**src/rtl/tetris_pkg.sv**
```systemverilog
// ============================================================================
// Module  : tetris_pkg
// Brief   : Shared move command encoding, keycodes, auto-repeat states and
//           per-level gravity thresholds for the move scheduler.
// Revision: 1.0 - initial release
// ============================================================================
`default_nettype none

package tetris_pkg;

  // Command stream encoding seen by the Game engine
  typedef enum logic [2:0] {
    NONE    = 3'd0,
    LEFT    = 3'd1,
    RIGHT   = 3'd2,
    DOWN    = 3'd3,
    ROT_R   = 3'd4,
    ROT_L   = 3'd5,
    GRAVITY = 3'd6
  } move_t;

  // Auto-repeat key tracker states
  typedef enum logic [1:0] {
    AR_IDLE    = 2'd0,
    AR_HOLD    = 2'd1,
    AR_REPEAT  = 2'd2,
    AR_BLOCKED = 2'd3
  } ar_state_t;

  localparam logic [7:0] KEY_NONE  = 8'h00;
  localparam logic [7:0] KEY_LEFT  = 8'h80;
  localparam logic [7:0] KEY_RIGHT = 8'h79;
  localparam logic [7:0] KEY_DOWN  = 8'h81;
  localparam logic [7:0] KEY_ROT_R = 8'h82;
  localparam logic [7:0] KEY_ROT_L = 8'h29;

  localparam int LEVEL_MAX = 6;

  // Cycles between gravity ticks per level (real clock and simulation scale)
  localparam logic [31:0] GRAV_THR [0:6] = '{
    32'd100_000_000, 32'd75_000_000, 32'd50_000_000, 32'd25_000_000,
    32'd20_000_000,  32'd15_000_000, 32'd10_000_000
  };
  localparam logic [31:0] GRAV_FAST [0:6] = '{
    32'd100, 32'd75, 32'd50, 32'd25, 32'd20, 32'd15, 32'd10
  };

  // Unknown keycodes behave exactly like "no key"
  function automatic move_t key_decode(input logic [7:0] code);
    case (code)
      KEY_LEFT:  return LEFT;
      KEY_RIGHT: return RIGHT;
      KEY_DOWN:  return DOWN;
      KEY_ROT_R: return ROT_R;
      KEY_ROT_L: return ROT_L;
      default:   return NONE;
    endcase
  endfunction

  // Only translation keys auto-repeat; rotations fire once per press
  function automatic logic is_move_key(input move_t m);
    return (m == LEFT) || (m == RIGHT) || (m == DOWN);
  endfunction

endpackage

`default_nettype wire

```
**src/rtl/move_scheduler_autorepeat_fsm.sv**
```systemverilog
// ============================================================================
// Module  : autorepeat_fsm
// Brief   : Decodes keycodes and produces one pend pulse per press plus
//           DAS/ARR auto-repeat pulses while a move key stays held.
// Revision: 1.0 - initial release
// ============================================================================
`default_nettype none

module autorepeat_fsm
  import tetris_pkg::*;
#(
  parameter int DAS_DELAY  = 16_000_000,
  parameter int ARR_PERIOD = 5_000_000,
  parameter int CNT_W      = 32
) (
  input  logic       clk,
  input  logic       rst_n,
  input  logic       i_enable,
  input  logic [7:0] i_key,
  input  logic       i_lock_flush,
  output logic       o_pend,
  output logic [2:0] o_code
);

  localparam logic [CNT_W-1:0] DAS_LAST = CNT_W'(DAS_DELAY - 1);
  localparam logic [CNT_W-1:0] ARR_LAST = CNT_W'(ARR_PERIOD - 1);

  ar_state_t        r_state, w_state_nxt;
  move_t            r_latched, w_latched_nxt;
  logic [CNT_W-1:0] r_cnt, w_cnt_nxt, w_last;
  move_t            w_key, w_code;
  logic             w_pend;

  assign w_key  = key_decode(i_key);
  assign o_pend = w_pend;
  assign o_code = w_code;

  // State, latched key and DAS/ARR counter registers
  always_ff @(posedge clk or negedge rst_n) begin
    if (!rst_n) begin
      r_state   <= AR_IDLE;
      r_latched <= NONE;
      r_cnt     <= '0;
    end else begin
      r_state   <= w_state_nxt;
      r_latched <= w_latched_nxt;
      r_cnt     <= w_cnt_nxt;
    end
  end

  // Next-state and pend pulse; a piece lock overrides everything and a held key is blocked
  always_comb begin
    w_state_nxt   = r_state;
    w_latched_nxt = r_latched;
    w_cnt_nxt     = r_cnt;
    w_pend        = 1'b0;
    w_code        = NONE;
    w_last        = (r_state == AR_HOLD) ? DAS_LAST : ARR_LAST;
    if (i_lock_flush) begin
      w_state_nxt   = (w_key != NONE) ? AR_BLOCKED : AR_IDLE;
      w_latched_nxt = NONE;
      w_cnt_nxt     = '0;
    end else if (i_enable) begin
      case (r_state)
        AR_IDLE: begin
          if (w_key != NONE) begin
            w_pend        = 1'b1;
            w_code        = w_key;
            w_latched_nxt = w_key;
            w_cnt_nxt     = '0;
            w_state_nxt   = AR_HOLD;
          end
        end
        AR_HOLD, AR_REPEAT: begin
          if (w_key == NONE) begin
            w_state_nxt = AR_IDLE;
            w_cnt_nxt   = '0;
          end else if (w_key != r_latched) begin
            // A different key counts as a fresh press in this same cycle
            w_pend        = 1'b1;
            w_code        = w_key;
            w_latched_nxt = w_key;
            w_cnt_nxt     = '0;
            w_state_nxt   = AR_HOLD;
          end else if (is_move_key(w_key)) begin
            if (r_cnt == w_last) begin
              w_pend      = 1'b1;
              w_code      = w_key;
              w_cnt_nxt   = '0;
              w_state_nxt = AR_REPEAT;
            end else begin
              w_cnt_nxt = r_cnt + CNT_W'(1);
            end
          end
        end
        AR_BLOCKED: begin
          if (w_key == NONE) w_state_nxt = AR_IDLE;
        end
        default: w_state_nxt = AR_IDLE;
      endcase
    end
  end

endmodule

`default_nettype wire

```
**src/rtl/move_scheduler.sv**
```systemverilog
// ============================================================================
// Module  : move_scheduler
// Brief   : Merges level-scaled gravity ticks and auto-repeated key moves into
//           a single registered valid/ready command stream for the Game engine.
// Revision: 1.0 - initial release
// ============================================================================
`default_nettype none

module move_scheduler
  import tetris_pkg::*;
#(
  parameter int DAS_DELAY  = 16_000_000,
  parameter int ARR_PERIOD = 5_000_000,
  parameter int SIM_FAST   = 0,
  parameter int CNT_W      = 32
) (
  input  logic       clk,
  input  logic       rst_n,
  input  logic       i_enable,
  input  logic [7:0] i_key,
  input  logic [2:0] i_level,
  input  logic       i_lock_flush,
  output logic       o_cmd_valid,
  output logic [2:0] o_cmd,
  input  logic       i_cmd_ready
);

  logic [CNT_W-1:0] r_grav_cnt, w_thr;
  logic [2:0]       w_lvl;
  logic             w_grav_fire, w_hs, w_down_acc;
  logic             w_ar_pend;
  logic [2:0]       w_ar_code;
  logic             r_gpend, r_kpend, r_valid;
  move_t            r_kcode, r_cmd;
  logic             w_load, w_take_g, w_take_k, w_drop_down, w_kpend_left;

  autorepeat_fsm #(
    .DAS_DELAY  (DAS_DELAY),
    .ARR_PERIOD (ARR_PERIOD),
    .CNT_W      (CNT_W)
  ) u_autorepeat (
    .clk          (clk),
    .rst_n        (rst_n),
    .i_enable     (i_enable),
    .i_key        (i_key),
    .i_lock_flush (i_lock_flush),
    .o_pend       (w_ar_pend),
    .o_code       (w_ar_code)
  );

  assign w_lvl       = (i_level > 3'(LEVEL_MAX)) ? 3'(LEVEL_MAX) : i_level;
  assign w_thr       = (SIM_FAST != 0) ? CNT_W'(GRAV_FAST[w_lvl]) : CNT_W'(GRAV_THR[w_lvl]);
  assign w_grav_fire = i_enable & (r_grav_cnt == w_thr - CNT_W'(1));
  assign w_hs        = r_valid & i_cmd_ready;
  assign w_down_acc  = w_hs & (r_cmd == DOWN);

  // Gravity period counter; a lock or an accepted soft-drop restarts the period
  always_ff @(posedge clk or negedge rst_n) begin
    if (!rst_n) begin
      r_grav_cnt <= '0;
    end else if (i_lock_flush || w_down_acc) begin
      r_grav_cnt <= '0;
    end else if (i_enable) begin
      r_grav_cnt <= w_grav_fire ? '0 : r_grav_cnt + CNT_W'(1);
    end
  end

  // Arbitration: the slot refills when empty or being accepted; gravity wins and absorbs a pending DOWN
  always_comb begin
    w_load       = ~r_valid | w_hs;
    w_take_g     = w_load & r_gpend;
    w_take_k     = w_load & ~r_gpend & r_kpend;
    w_drop_down  = w_take_g & r_kpend & (r_kcode == DOWN);
    w_kpend_left = r_kpend & ~w_take_k & ~w_drop_down;
  end

  // One-deep pending flags; repeats of an event still pending are coalesced
  always_ff @(posedge clk or negedge rst_n) begin
    if (!rst_n) begin
      r_gpend <= 1'b0;
      r_kpend <= 1'b0;
      r_kcode <= NONE;
    end else if (i_lock_flush) begin
      r_gpend <= 1'b0;
      r_kpend <= 1'b0;
      r_kcode <= NONE;
    end else begin
      r_gpend <= (r_gpend & ~w_take_g) | w_grav_fire;
      if (w_ar_pend && !w_kpend_left) begin
        r_kpend <= 1'b1;
        r_kcode <= move_t'(w_ar_code);
      end else begin
        r_kpend <= w_kpend_left;
      end
    end
  end

  // Registered output slot, held stable until accepted or flushed
  always_ff @(posedge clk or negedge rst_n) begin
    if (!rst_n) begin
      r_valid <= 1'b0;
      r_cmd   <= NONE;
    end else if (i_lock_flush) begin
      r_valid <= 1'b0;
      r_cmd   <= NONE;
    end else if (w_load) begin
      r_valid <= w_take_g | w_take_k;
      r_cmd   <= w_take_g ? GRAVITY : (w_take_k ? r_kcode : NONE);
    end
  end

  assign o_cmd_valid = r_valid;
  assign o_cmd       = r_cmd;

endmodule

`default_nettype wire

```
**config.mk**
```make
export PLATFORM = asap7
export DESIGN_NAME = move_scheduler
export DESIGN_NICKNAME = d
export VERILOG_FILES = /design/src/rtl/tetris_pkg.sv /design/src/rtl/move_scheduler_autorepeat_fsm.sv /design/src/rtl/move_scheduler.sv
export SDC_FILE = /design/constraint.sdc
export NUM_CORES = 1
export LEC_CHECK = 0
export BUFFER_PORTS_ARGS = -buffer_cell BUFx4_ASAP7_75t_R
export CAP_MARGIN = 5
export CORE_MARGIN = 2
export CORE_UTILIZATION = 40
export CORNER = WC
export DETAILED_ROUTE_END_ITERATION = 8
export PLACE_DENSITY_LB_ADDON = 0.3
export SLEW_MARGIN = 20
export SYNTH_ARGS = -nofsm -noshare
export SYNTH_HDL_FRONTEND = slang
export SYNTH_SLANG_ARGS = --single-unit
```
**constraint.sdc**
```tcl
# times in ps, capacitances in fF
create_clock -name clk -period 800 [get_ports clk]
set_input_delay 80 -clock clk [delete_from_list [all_inputs] [get_ports clk]]
set_output_delay 80 -clock clk [all_outputs]
set_load 1 [all_outputs]
```
# After elaboration in Yosys (flattened, before gate mapping)
# Memory sizes are Yosys's and may differ from the RTL's.
# Cells that the tools add are included.
# word_totals
regBits	78
latch_bits	0
ram_bits	0
mem_bits_ro	256
input_bits	16
elab_cells	132
mem_count	1
# memory_table
name	depth	word_bits	rd	rd_clocked_by_memory_dff	write_ports	line	rtl
(no name shown)	8	32	1	0	0	move_scheduler.sv:52	assign w_thr = (SIM_FAST != 0) ? CNT_W'(GRAV_FAST[w_lvl]) : CNT_W'(GRAV_THR[w_lvl]);
# op_classes
add_sub_neg	3
n_mul	0
div_mod_pow	0
magnitude_cmp	2
n_eq_ne	22
shifts	0
mux	58
bitwise_logic	20
reduce_logical	17
# ops
cell	n
32-bit two-way mux	12
32-bit by 1-bit adder with 32-bit output, second input constant	2
32-bit equality test	2
32-bit one-hot mux with 2 select lines	1
3-bit two-way mux	18
32-bit by 1-bit subtractor with 32-bit output, second input constant	1
8-bit equality test, second input constant	3
24-bit two-way mux	1
2-bit two-way mux	9
3-bit one-hot mux with 5 select lines	1
3-bit by 2-bit equality test with 1-bit output, second input constant	4
1-bit two-way mux	12
3-bit one-hot mux with 2 select lines	2
1-bit AND	11
5-bit by 2-bit inequality test with 1-bit output, second input constant	2
5-bit AND reduction	2
3-bit by 2-bit inequality test with 1-bit output, second input constant	3
8-bit by 6-bit equality test with 1-bit output, second input constant	1
8-bit by 7-bit equality test with 1-bit output, second input constant	1
2-bit nonzero test	4
2-bit one-hot mux with 3 select lines	1
3-bit nonzero test	2
1-bit NOT	5
2-bit equality test, second input constant	2
16 further kinds	20

# Logic depth before layout (Yosys ltp)
# Gate-level depths: netlist of the first run.
# depth
ltp_word	14
depth_mapped	11

# By module
# A second synthesis of the first run with hierarchy kept.
# unflattened
hier_cells	594
hier_area_um2	77.828
# by_module_without_submodules
mod	n_inst	cells_each	area_each_um2	seq_area_each_um2
autorepeat_fsm	1	331	40.372	14.026
move_scheduler	1	263	37.456	15.542

# Least setup slack after synthesis of the first run
# No wires, ideal clock.
# synth_path
kind	flip-flop to flip-flop
startpoint	reg u_autorepeat.r_cnt[0]
endpoint	reg u_autorepeat.r_cnt[30]
arrival_ps	581.3
required_ps	767.0
slack_ps	185.7
stages_incl_launch_ff	9
n_path_buf	1
period_less_slack_ps	614.3
path_cell_list	DFFASRHQNx1 OR4x2 OR3x1 OR5x1 OR3x2 OR4x1 OAI21x1 OA211x2 BUFx3
# synth_via
elab_chain_cells	8
# synth_rtl
item	line	rtl
start, declared	move_scheduler_autorepeat_fsm.sv:30	logic [CNT_W-1:0] r_cnt, w_cnt_nxt, w_last;
start signal, assigned	move_scheduler_autorepeat_fsm.sv:47	r_cnt <= w_cnt_nxt;
32-bit by 1-bit adder with 32-bit output / 32-bit equality test (equally long branches)	move_scheduler_autorepeat_fsm.sv:92, move_scheduler_autorepeat_fsm.sv:86	
32-bit two-way mux (*)	move_scheduler_autorepeat_fsm.sv:86	if (r_cnt == w_last) begin
32-bit two-way mux (*)	move_scheduler_autorepeat_fsm.sv:85	end else if (is_move_key(w_key)) begin
32-bit two-way mux (*)	move_scheduler_autorepeat_fsm.sv:78	end else if (w_key != r_latched) begin
32-bit two-way mux (*)	move_scheduler_autorepeat_fsm.sv:75	if (w_key == NONE) begin
32-bit one-hot mux with 2 select lines (*)	move_scheduler_autorepeat_fsm.sv:64	case (r_state)
32-bit two-way mux (*)	move_scheduler_autorepeat_fsm.sv:63	end else if (i_enable) begin
32-bit two-way mux (*)	move_scheduler_autorepeat_fsm.sv:59	if (i_lock_flush) begin
# Every way passes the cells marked *; elsewhere a longest branch is shown, timed or not. The select of a mux whose other input is x is not followed.
# A chain may end at the register's enable or synchronous reset.

# Worst setup path after layout of the first run
# layout_path
startpoint	reg u_autorepeat.r_cnt[0]
endpoint	reg u_autorepeat.r_cnt[28]
# The elaborated chain is that of the path after synthesis.

==> flow_metrics.tcl, run 1 <==
set metrics [dict create \
    status "completed" \
    p_per_area_mw_per_mm2 1720 \
    grt_usage_pct 5.37 \
    initial_core_util_pct 40.8 \
    p_leak_nw 881 \
    drtIter0Drc 145 \
    place.gp.congestion 0.581 \
    port_buffers 19 \
    yosysWarnings 1 \
    cp-end-kind "flip-flop" \
    slew_headroom_pct 35.9 \
    maxUsedRoutingLayer "M5" \
    fp.dieArea_um2 314 \
    cp_slowest_cell "DFFASRHQNx1" \
    die_x_um 17.7 \
    die_h_um 17.7 \
    drv_slew 0 \
    rows 50 \
    yosysSeqAreaShare_pct 39.3 \
    tritoncts "built" \
    clock_latency_ps 95 \
    cts_buffers 9 \
    fin_area_um2 82.8 \
    path_max_fanout 7 \
    setup_viol 0 \
    ir_worst_vdd_mv 0.615 \
    pin_count 20 \
    crit_required_ps 866 \
    dpl_cell_area_um2 81.2 \
    viasPerCell 7.24 \
    wl_m2_um 572 \
    grt_pass1_wl_mm 2.28 \
    rsz0062_at_grt "false" \
    wire_per_inst_um 1.93 \
    route.m3.wl_um 717 \
    cp.arrival_ps 718 \
    crit_type "flip-flop to flip-flop" \
    cp-start-kind "flip-flop" \
    totalPowerFinal_uw 142 \
    clock-root-buffer "BUFx4" \
    cts.reportedPaths.clkPinSlew_ps 40 \
    overflow 0 \
    grt_pass1_vias 4782 \
    netlist.top_cell.by_area "DFFASRHQNx1" \
    fin_skew_ps 7.77 \
    holdBufCountCts 0 \
    drt_pass1_iterations 4 \
    hold_class "input port to flip-flop" \
    finalHoldViolCount 0 \
    hold_slack_ps 21.5 \
    route.m4.wl_um 97 \
    worstMarginPinSlew_ps 205 \
    netlist_instances 550 \
    fmax_mhz 1530 \
    synth_top_area_share_pct 39.3 \
    area_growth_pct 9.98 \
    h-tree-depth 3 \
    min_period_over_period_pct 81.5 \
    drt-total-wl_mm 1.42 \
    path_cells "OR4x2 -> OR3x1 -> OR5x1 -> OR3x2 -> OR5x1 -> OAI21x1 -> AND3x2" \
    slowest_delay_ps 131 \
    min_period_ps 652 \
    yosysUniqueCellTypes 45 \
    final_cell_mix "78 x DFFASRHQNx1, 78 x TIEHIx1, 57 x INVx1" \
    cts.sinks 78 \
    synthTopCellsByArea "DFFASRHQNx1 39%, AND3x1 5.5%, OR3x1 4.5%, AND2x2 4.1%, OAI21x1 3.7%" \
    post_cts_resized 0 \
    clockBufferDepth 2 \
    nets 647 \
    core_area_um2 184 \
    ys_ff_latch 78 \
    async_reset_ff_share_pct 100 \
    max-cap-violations 0 \
    crit_top_cell "OR5x1" \
    vias 5322 \
    syn_area_per_cell_um2 0.137 \
    synth-main-ff-cell "DFFASRHQNx1" \
    drc_errors 0 \
    drtAntennaViolNets 0 \
    diodes 0 \
    grt_max_degree 53 \
    setup_tns_ps 0 \
    fillers 898 \
    drive_gt1_share_pct 26.3 \
    syn_area_um2 75.3 \
    post-cts-setup-buffer-count 0 \
    detailed_place_hpwl_mm 1.02 \
]
## routing by layer
layer,global-route usage [%],vias to the layer above
M2,12.5,3015
M3,10.6,265
M1,-,2017
M4,1.18,25
M5,1.77,0
M7,0,-
M6,0,0
## through the flow
step           instances  setup WS (ps)  utilization (%)
2_1_floorplan        627            186                -
3_3_place_gp         720            151             44.0
3_5_place_dp         720            139             44.0
4_1_cts              735            154             44.9
5_1_grt              735            139             44.9
6_report             735            148             44.9
## power by group
part	switching (mW)	internal, mW	total [mW]
clock	0.0325	0.0223	0.0548
sequential	0.00341	0.0519	0.0555
combinational	0.0196	0.0114	0.0317
total	0.0555	0.0856	0.142
## worst max-delay path, delay by kind of cell, from the launching register on
| family | cells | cell delay [ps] |
|---|---|---|
| AO/OA/AOI/OAI | 1 | 22 |
| flip-flops | 1 | 131 |
| AND/OR/NAND/NOR | 6 | 469 |
## cells by family (layout without fill, tap and decap cells)
family	Yosys count	in the layout	share of synthesized area, %
simple gates	243	243	30.5
compound gates	110	110	17.1
buf+inv	89	97	6.88
flops	78	78	39.3
xor+xnor	29	29	6.22
other cells	1	78	0.0581
## final timing paths
check / from / endpoint / slack (ps) / cells past startpoint
max: u_autorepeat.r_cnt[0] / u_autorepeat.r_cnt[28] / 148 / 7
min: i_lock_flush / o_cmd[1] / 21 / 2
max reg2reg: u_autorepeat.r_cnt[0] / u_autorepeat.r_cnt[28] / 148 / 7
min reg2reg: u_autorepeat.r_cnt[8] / u_autorepeat.r_cnt[8] / 90 / 1
max in group asynchronous: rst_n / r_grav_cnt[5] / 579 / 2
min in group asynchronous: rst_n / u_autorepeat.r_cnt[1] / 25 / 1
## cell type report
cell class,count,area (um^2),share of cell area [%]
multi-input combinational,382,40.5,48.9
sequential,78,29.6,35.7
tie,78,3.41,4.12
tap,100,2.92,3.52
inverter,57,2.49,3.01
timing repair buffer,25,2.38,2.87
clock buffer,10,1.12,1.36
clock inverter,5,0.408,0.493
## synth_stat cells (all sizes together) (2+ instances only)
| library cell | count |
|---|---|
| OR3 | 40 |
| AND5 | 4 |
| AND2 | 35 |
| DFFASRHQN | 78 |
| AOI21 | 14 |
| AO221 | 2 |
| NOR3 | 2 |
| BUF | 32 |
| OR5 | 14 |
| AO32 | 6 |
| OA211 | 21 |
| NAND2 | 26 |
| XNOR2 | 16 |
| AND4 | 12 |
| XOR2 | 13 |
| AO21 | 14 |
| OA21 | 14 |
| AOI211 | 2 |
| OAI21 | 24 |
| OAI22 | 3 |
| INV | 57 |
| OA22 | 2 |
| OR4 | 20 |
| AO22 | 4 |
| NOR2 | 23 |
| AND3 | 48 |
| OR2 | 17 |
| NAND3 | 2 |
## state kept, by name (all words and copies together), names as in the netlist
register and cells:
o_cmd 3, o_cmd_valid 1, r_gpend 1, r_grav_cnt 32, r_kcode 3, r_kpend 1, u_autorepeat.r_cnt 32, u_autorepeat.r_latched 3
u_autorepeat.r_state 2
Note: power is estimated with default switching activity, not from simulation.
==> inputs of run 2 (changes only) <==
ABC_AREA = 1   (was default)
clock period = 640 ps   (was 800 ps; I/O delays follow)
==> flow_metrics.tcl, run 2 <==
set metrics [dict create \
    internal-power_uw 97.7 \
    holdBufCountCts 1 \
    grt_max_degree 58 \
    worstMarginPinSlew_ps 214 \
    crit_start "u_autorepeat.r_cnt[0]" \
    fin_skew_ps 10.2 \
    post-cts-setup-buffer-count 0 \
    netlist_instances 763 \
    endpoint "u_autorepeat.r_cnt[28]" \
    area_growth_pct 9.84 \
    rr_worst_depth 9 \
    drtIter0Drc 131 \
    wire_per_inst_um 1.64 \
    setup_viol 0 \
    p_sw_share_pct 43.1 \
    rows 56 \
    final_cell_mix "114 x NAND2x1, 107 x INVx1, 81 x NOR2x1" \
    h-tree-depth 3 \
    cts_buffers 9 \
    p_switching_uw 74.8 \
    max-cap-violations 0 \
    vias 6267 \
    clockBufferDepth 2 \
    clock-root-buffer "BUFx4" \
    top_regs "r_grav_cnt (32), u_autorepeat.r_cnt (32)" \
    grt_pass1_vias 5739 \
    drv_slew 0 \
    r2r_slack_ps 85 \
    die_h_um 19.5 \
    viasPerCell 6.42 \
    pwr-share-clk_pct 43.4 \
    yosysUniqueCellTypes 37 \
    fp.dieArea_um2 382 \
    finalHoldViolCount 0 \
    drtAntennaViolNets 0 \
    reg2reg_to "u_autorepeat.r_cnt[28]" \
    synth.most_common_cell "NAND2x1" \
    netlist.top_cell.by_area "DFFASRHQNx1" \
    hold_class "input port to async pin" \
    setup_tns_ps 0 \
    cts.reportedPaths.clkPinSlew_ps 42 \
    crit_required_ps 704 \
    syn_area_um2 96.6 \
    syn_area_per_cell_um2 0.127 \
    cp-end-kind "flip-flop" \
    drt_pass1_iterations 3 \
    r2r_start "u_autorepeat.r_cnt[0]" \
    core_area_um2 234 \
    p_per_area_mw_per_mm2 1630 \
    synth-main-ff-cell "DFFASRHQNx1" \
    port_buffers 19 \
    async_reset_ff_share_pct 100 \
    initial_core_util_pct 41.4 \
    synthTopCellsByArea "DFFASRHQNx1 31%, NAND2x1 10%, OAI21x1 8.1%, NOR2x1 7.3%, NAND2x2 6.0%" \
    detailed_place_hpwl_mm 1.23 \
    clock_latency_ps 100 \
    ys_ff_latch 78 \
    slew_headroom_pct 33.0 \
    path_max_fanout 6 \
    overflow 0 \
    p_leak_nw 1120 \
    seq_power_share_pct 36.1 \
    power_frac_comb_pct 20.5 \
    pin_count 20 \
    post_cts_resized 0 \
    cp-start-kind "flip-flop" \
    drt-total-wl_mm 1.61 \
    grt_usage_pct 5.24 \
    synth_top_area_share_pct 30.6 \
    tritoncts "built" \
    layout_commonest_cell "NAND2x1" \
    cts.sinks 78 \
    synthTopCellsByCount "114 x NAND2x1, 107 x INVx1, 81 x NOR2x1" \
    totalPowerFinal_uw 174 \
    drive_gt1_share_pct 20.6 \
    rsz0062_at_grt "false" \
    ir_worst_vdd_mv 0.888 \
    min_period_over_period_pct 86.7 \
    status "completed" \
    drc_errors 0 \
    grt_pass1_wl_mm 2.72 \
    hold_slack_ps 8.61 \
    cp.arrival_ps 619 \
    die_x_um 19.5 \
    yosysSeqAreaShare_pct 30.6 \
    min_period_ps 555 \
    yosysWarnings 1 \
    crit_type "flip-flop to flip-flop" \
    diodes 0 \
    nets 875 \
    fmax_mhz 1800 \
    place.gp.congestion 0.559 \
]
[run 2: cell types whose count changed after synthesis, moves of 29 or more]
cell,previous run,this run
NAND2x1,26,114
INVx1,57,107
NAND2x2,0,40
NOR2x1,22,81
OR3x1,39,10
OAI21x1,24,67
[run 2: layer usage]
| metal | up-vias | GRT usage [%] | wire length (um) |
|---|---|---|---|
| M3 | 177 | 9.93 | 770 |
| M6 | 0 | 0 | 0 |
| M1 | 2555 | - | - |
| M7 | - | 0 | 0 |
| M5 | 0 | 1.41 | 35 |
| M4 | 24 | 0.898 | 75 |
| M2 | 3511 | 13.3 | 724 |
[run 2: how the worst min path moves through the flow]
stage / start / endpoint / slack (ps) / cells after the start
finish: rst_n / u_autorepeat.r_cnt[0] / 9 / 1
global route: rst_n / u_autorepeat.r_cnt[0] / 10 / 1
CTS: rst_n / u_autorepeat.r_cnt[0] / 10 / 1
detailed placement: o_cmd[1] / o_cmd[1] / 85 / 1
global placement: o_cmd[1] / o_cmd[1] / 85 / 1
floorplan: rst_n / o_cmd[0] / 36 / 0
[run 2: layout make-up]
type,count,area [um^2]
clock buffer,9,0.919
clock inverter,7,1.41
fill,1252,127
inverter,115,5.18
multi-input combinational,547,59.3
sequential,78,29.6
tap,112,3.27
tie,78,3.41
timing repair buffer,30,3.06
[run 2: per-stage QoR]
stage	cells	utilization, %	instance area [um^2]	setup slack [ps]
floorplan	840	-	100	135
global placement	959	44.4	104	90.5
detailed placement	959	44.4	104	87.0
CTS	976	45.5	106	84.1
global route	976	45.5	106	60.6
finish	976	45.5	106	85.2
[run 2: kinds of logic (layout without fill, tap and decap cells)]
group | Yosys count | after routing | share of synthesized area (%)
buffers and inverters | 137 | 161 | 7.97
xor gates and xnor gates | 33 | 33 | 5.48
AOI/OAI and AO/OA | 133 | 133 | 15.3
and+or+nand+nor | 381 | 381 | 40.6
other | 1 | 78 | 0.0453
DFF | 78 | 78 | 30.6
[run 2: worst max-delay path, stage by stage (launching register included)]
cell	delay, ps
DFFASRHQNx1	117
NOR2x1	56
AND4x1	62
NAND3x1	63
NOR2x1	51
NAND2x1	61
INVx1	39
NAND2x1	29
NAND3x1	20
OAI21x1	21
[run 2: power by group through the flow]
| stage | Sequential [mW] | Clock, mW | Combinational, mW |
|---|---|---|---|
| after floorplan | 0.0648 | 0 | 0.0310 |
| after global placement | 0.0649 | 0 | 0.0355 |
| after detailed placement | 0.0649 | 0 | 0.0357 |
| after CTS | 0.0627 | 0.0771 | 0.0358 |
| after global routing | 0.0627 | 0.0806 | 0.0377 |
| final | 0.0627 | 0.0753 | 0.0355 |
==> inputs of run 3 (changes only) <==
RECOVER_POWER = 100   (was default)
==> flow_metrics.tcl, run 3 (synthesis results as in run 2) <==
set metrics [dict create \
    h-tree-depth 3 \
    worst-path-stages 10 \
    slew_headroom_pct -25.9 \
    post-route-util_pct 45.1 \
    crit_buf_inv 3 \
    core_area_um2 234 \
    tritoncts "built" \
    clockBufferDepth 2 \
    use_m2_pct 13.3 \
    setup_viol 0 \
    clock-root-buffer "BUFx4" \
    clock_latency_ps 100 \
    slowest_delay_ps 119 \
    fp.dieArea_um2 382 \
    fillers 1262 \
    final_cell_mix "123 x NAND2x1, 108 x INVx1, 82 x NOR2x1" \
    drtIter0Drc 108 \
    status "finished with violations" \
    hold_end "r_kpend" \
    layout_commonest_cell "NAND2x1" \
    finalHoldViolCount 0 \
    dpl_cell_area_um2 104 \
    setup_tns_ps 0 \
    hold_start "i_lock_flush" \
    rr_worst_depth 10 \
    reg2reg_to "u_autorepeat.r_cnt[23]" \
    top_usage_layer "M2" \
    die_x_um 19.5 \
    use_m3_pct 9.93 \
    rows 56 \
    cts_buffers 9 \
    failed_checks "max-slew violations" \
    crit_required_ps 705 \
    min_period_ps 573 \
    crit_start "u_autorepeat.r_state[1]" \
    cp.arrival_ps 637 \
    wire_per_inst_um 1.65 \
    cts.sinks 78 \
    grt_usage_pct 5.24 \
    pin_count 20 \
    fmax_mhz 1750 \
    fin_skew_ps 10.0 \
    top_regs "r_grav_cnt (32), u_autorepeat.r_cnt (32)" \
    p_leak_nw 1110 \
    path_delay_family "simple AND/OR/NAND/NOR gates" \
    drtAntennaViolNets 0 \
    ir_worst_vdd_mv 0.889 \
    initial_core_util_pct 41.4 \
    rsz0062_at_grt "false" \
    hold_class "input port to flip-flop" \
    overflow 0 \
    nets 875 \
    die_h_um 19.5 \
    diodes 0 \
    drive_gt1_share_pct 19.1 \
    fin_area_um2 105 \
    drc_errors 0 \
    port_buffers 19 \
    viasPerCell 6.44 \
    worstMarginPinSlew_ps 403 \
    gr-usage-m4_pct 0.898 \
    min_period_over_period_pct 89.5 \
    r2r_slack_ps 67 \
    post_cts_resized 0 \
    path_cells "AND2x2 -> INVx1 -> AND2x2 -> INVx1 -> AOI21x1 -> NAND3x1 -> NOR2x2 -> BUFx2 -> NAND3x1 -> OAI21x1" \
    max-cap-violations 0 \
    path_max_fanout 12 \
    drv_slew 58 \
    r2r_start "u_autorepeat.r_state[1]" \
    place.gp.congestion 0.559 \
    p_per_area_mw_per_mm2 1640 \
    post-cts-setup-buffer-count 0 \
    crit_type "flip-flop to flip-flop" \
    area_growth_pct 8.87 \
    drt-total-wl_mm 1.62 \
    cp-end-kind "flip-flop" \
    hold_depth 3 \
    vias 6290 \
    grt_max_degree 58 \
    detailed_place_hpwl_mm 1.23 \
    drt_pass1_iterations 2 \
    cts.reportedPaths.clkPinSlew_ps 49 \
    cp_slowest_cell "DFFASRHQNx1" \
    grt_pass1_wl_mm 2.72 \
    grt_pass1_vias 5739 \
    cp-start-kind "flip-flop" \
]
run 3: cell count changes in the layout (fill, tap and decap cells not counted), moves of 2 or more:
| cell | before | now |
|---|---|---|
| NAND2x2 | 40 | 31 |
| NAND2x1 | 114 | 123 |
| BUFx3 | 2 | 0 |
| BUFx2 | 5 | 9 |
run 3: repair_timing:
item / 4_1_cts / 5_1_grt
endpoints found under the setup margin: 0 / 0
hold buffers: 1 / 0
endpoints found under the hold margin: 1 / 0
run 3: worst max-delay path by stage:
stage / end / slack [ps]
floorplan: r_grav_cnt[15] / 135
global placement: r_grav_cnt[22] / 91
detailed placement: r_grav_cnt[22] / 87
CTS: u_autorepeat.r_cnt[28] / 84
global route: u_autorepeat.r_cnt[19] / 43
finish: u_autorepeat.r_cnt[23] / 67
run 3: area by class of cell:
cell class | instances | area (um^2) | share of cell area (%)
clock buffer | 9 | 0.919 | 0.873
clock inverter | 7 | 1.41 | 1.34
inverter | 115 | 5.16 | 4.91
multi-input combinational | 547 | 58.5 | 55.6
sequential | 78 | 29.6 | 28.1
tap | 112 | 3.27 | 3.10
tie | 78 | 3.41 | 3.24
timing repair buffer | 30 | 2.93 | 2.79
run 3: per-stage QoR:
step                      hold WS (ps)  setup WS, ps  std cells  power [mW]
after floorplan                   35.8           135        840      0.0958
after global placement            84.6          90.5        959       0.100
after detailed placement          85.2          87.0        959       0.101
after CTS                         10.3          84.1        976       0.176
after global routing              17.5          43.2        976       0.180
final                             25.1          67.5        976       0.173
run 3: worst reg2reg max path, stage delays in order (launching register included):
cell and delay (ps):
DFFASRHQNx1 119, AND2x2 58, INVx1 34, AND2x2 41
INVx1 22, AOI21x1 26, NAND3x1 36, NOR2x2 71
BUFx2 86, NAND3x1 28, OAI21x1 21
run 3: routing by layer:
metal	routed length, um	part of all wire [%]	vias up
M4	72	4.5	28
M3	774	48	190
M1	-	-	2556
M5	36	2.2	0
M2	731	45	3516
M6	0	0	0
M7	0	0	-
run 3: power by group:
group | total (mW) | internal [mW] | switching (mW)
sequential | 0.0627 | 0.0618 | 0.000730
clock | 0.0754 | 0.0265 | 0.0489
combinational | 0.0347 | 0.00914 | 0.0246
total | 0.173 | 0.0975 | 0.0742
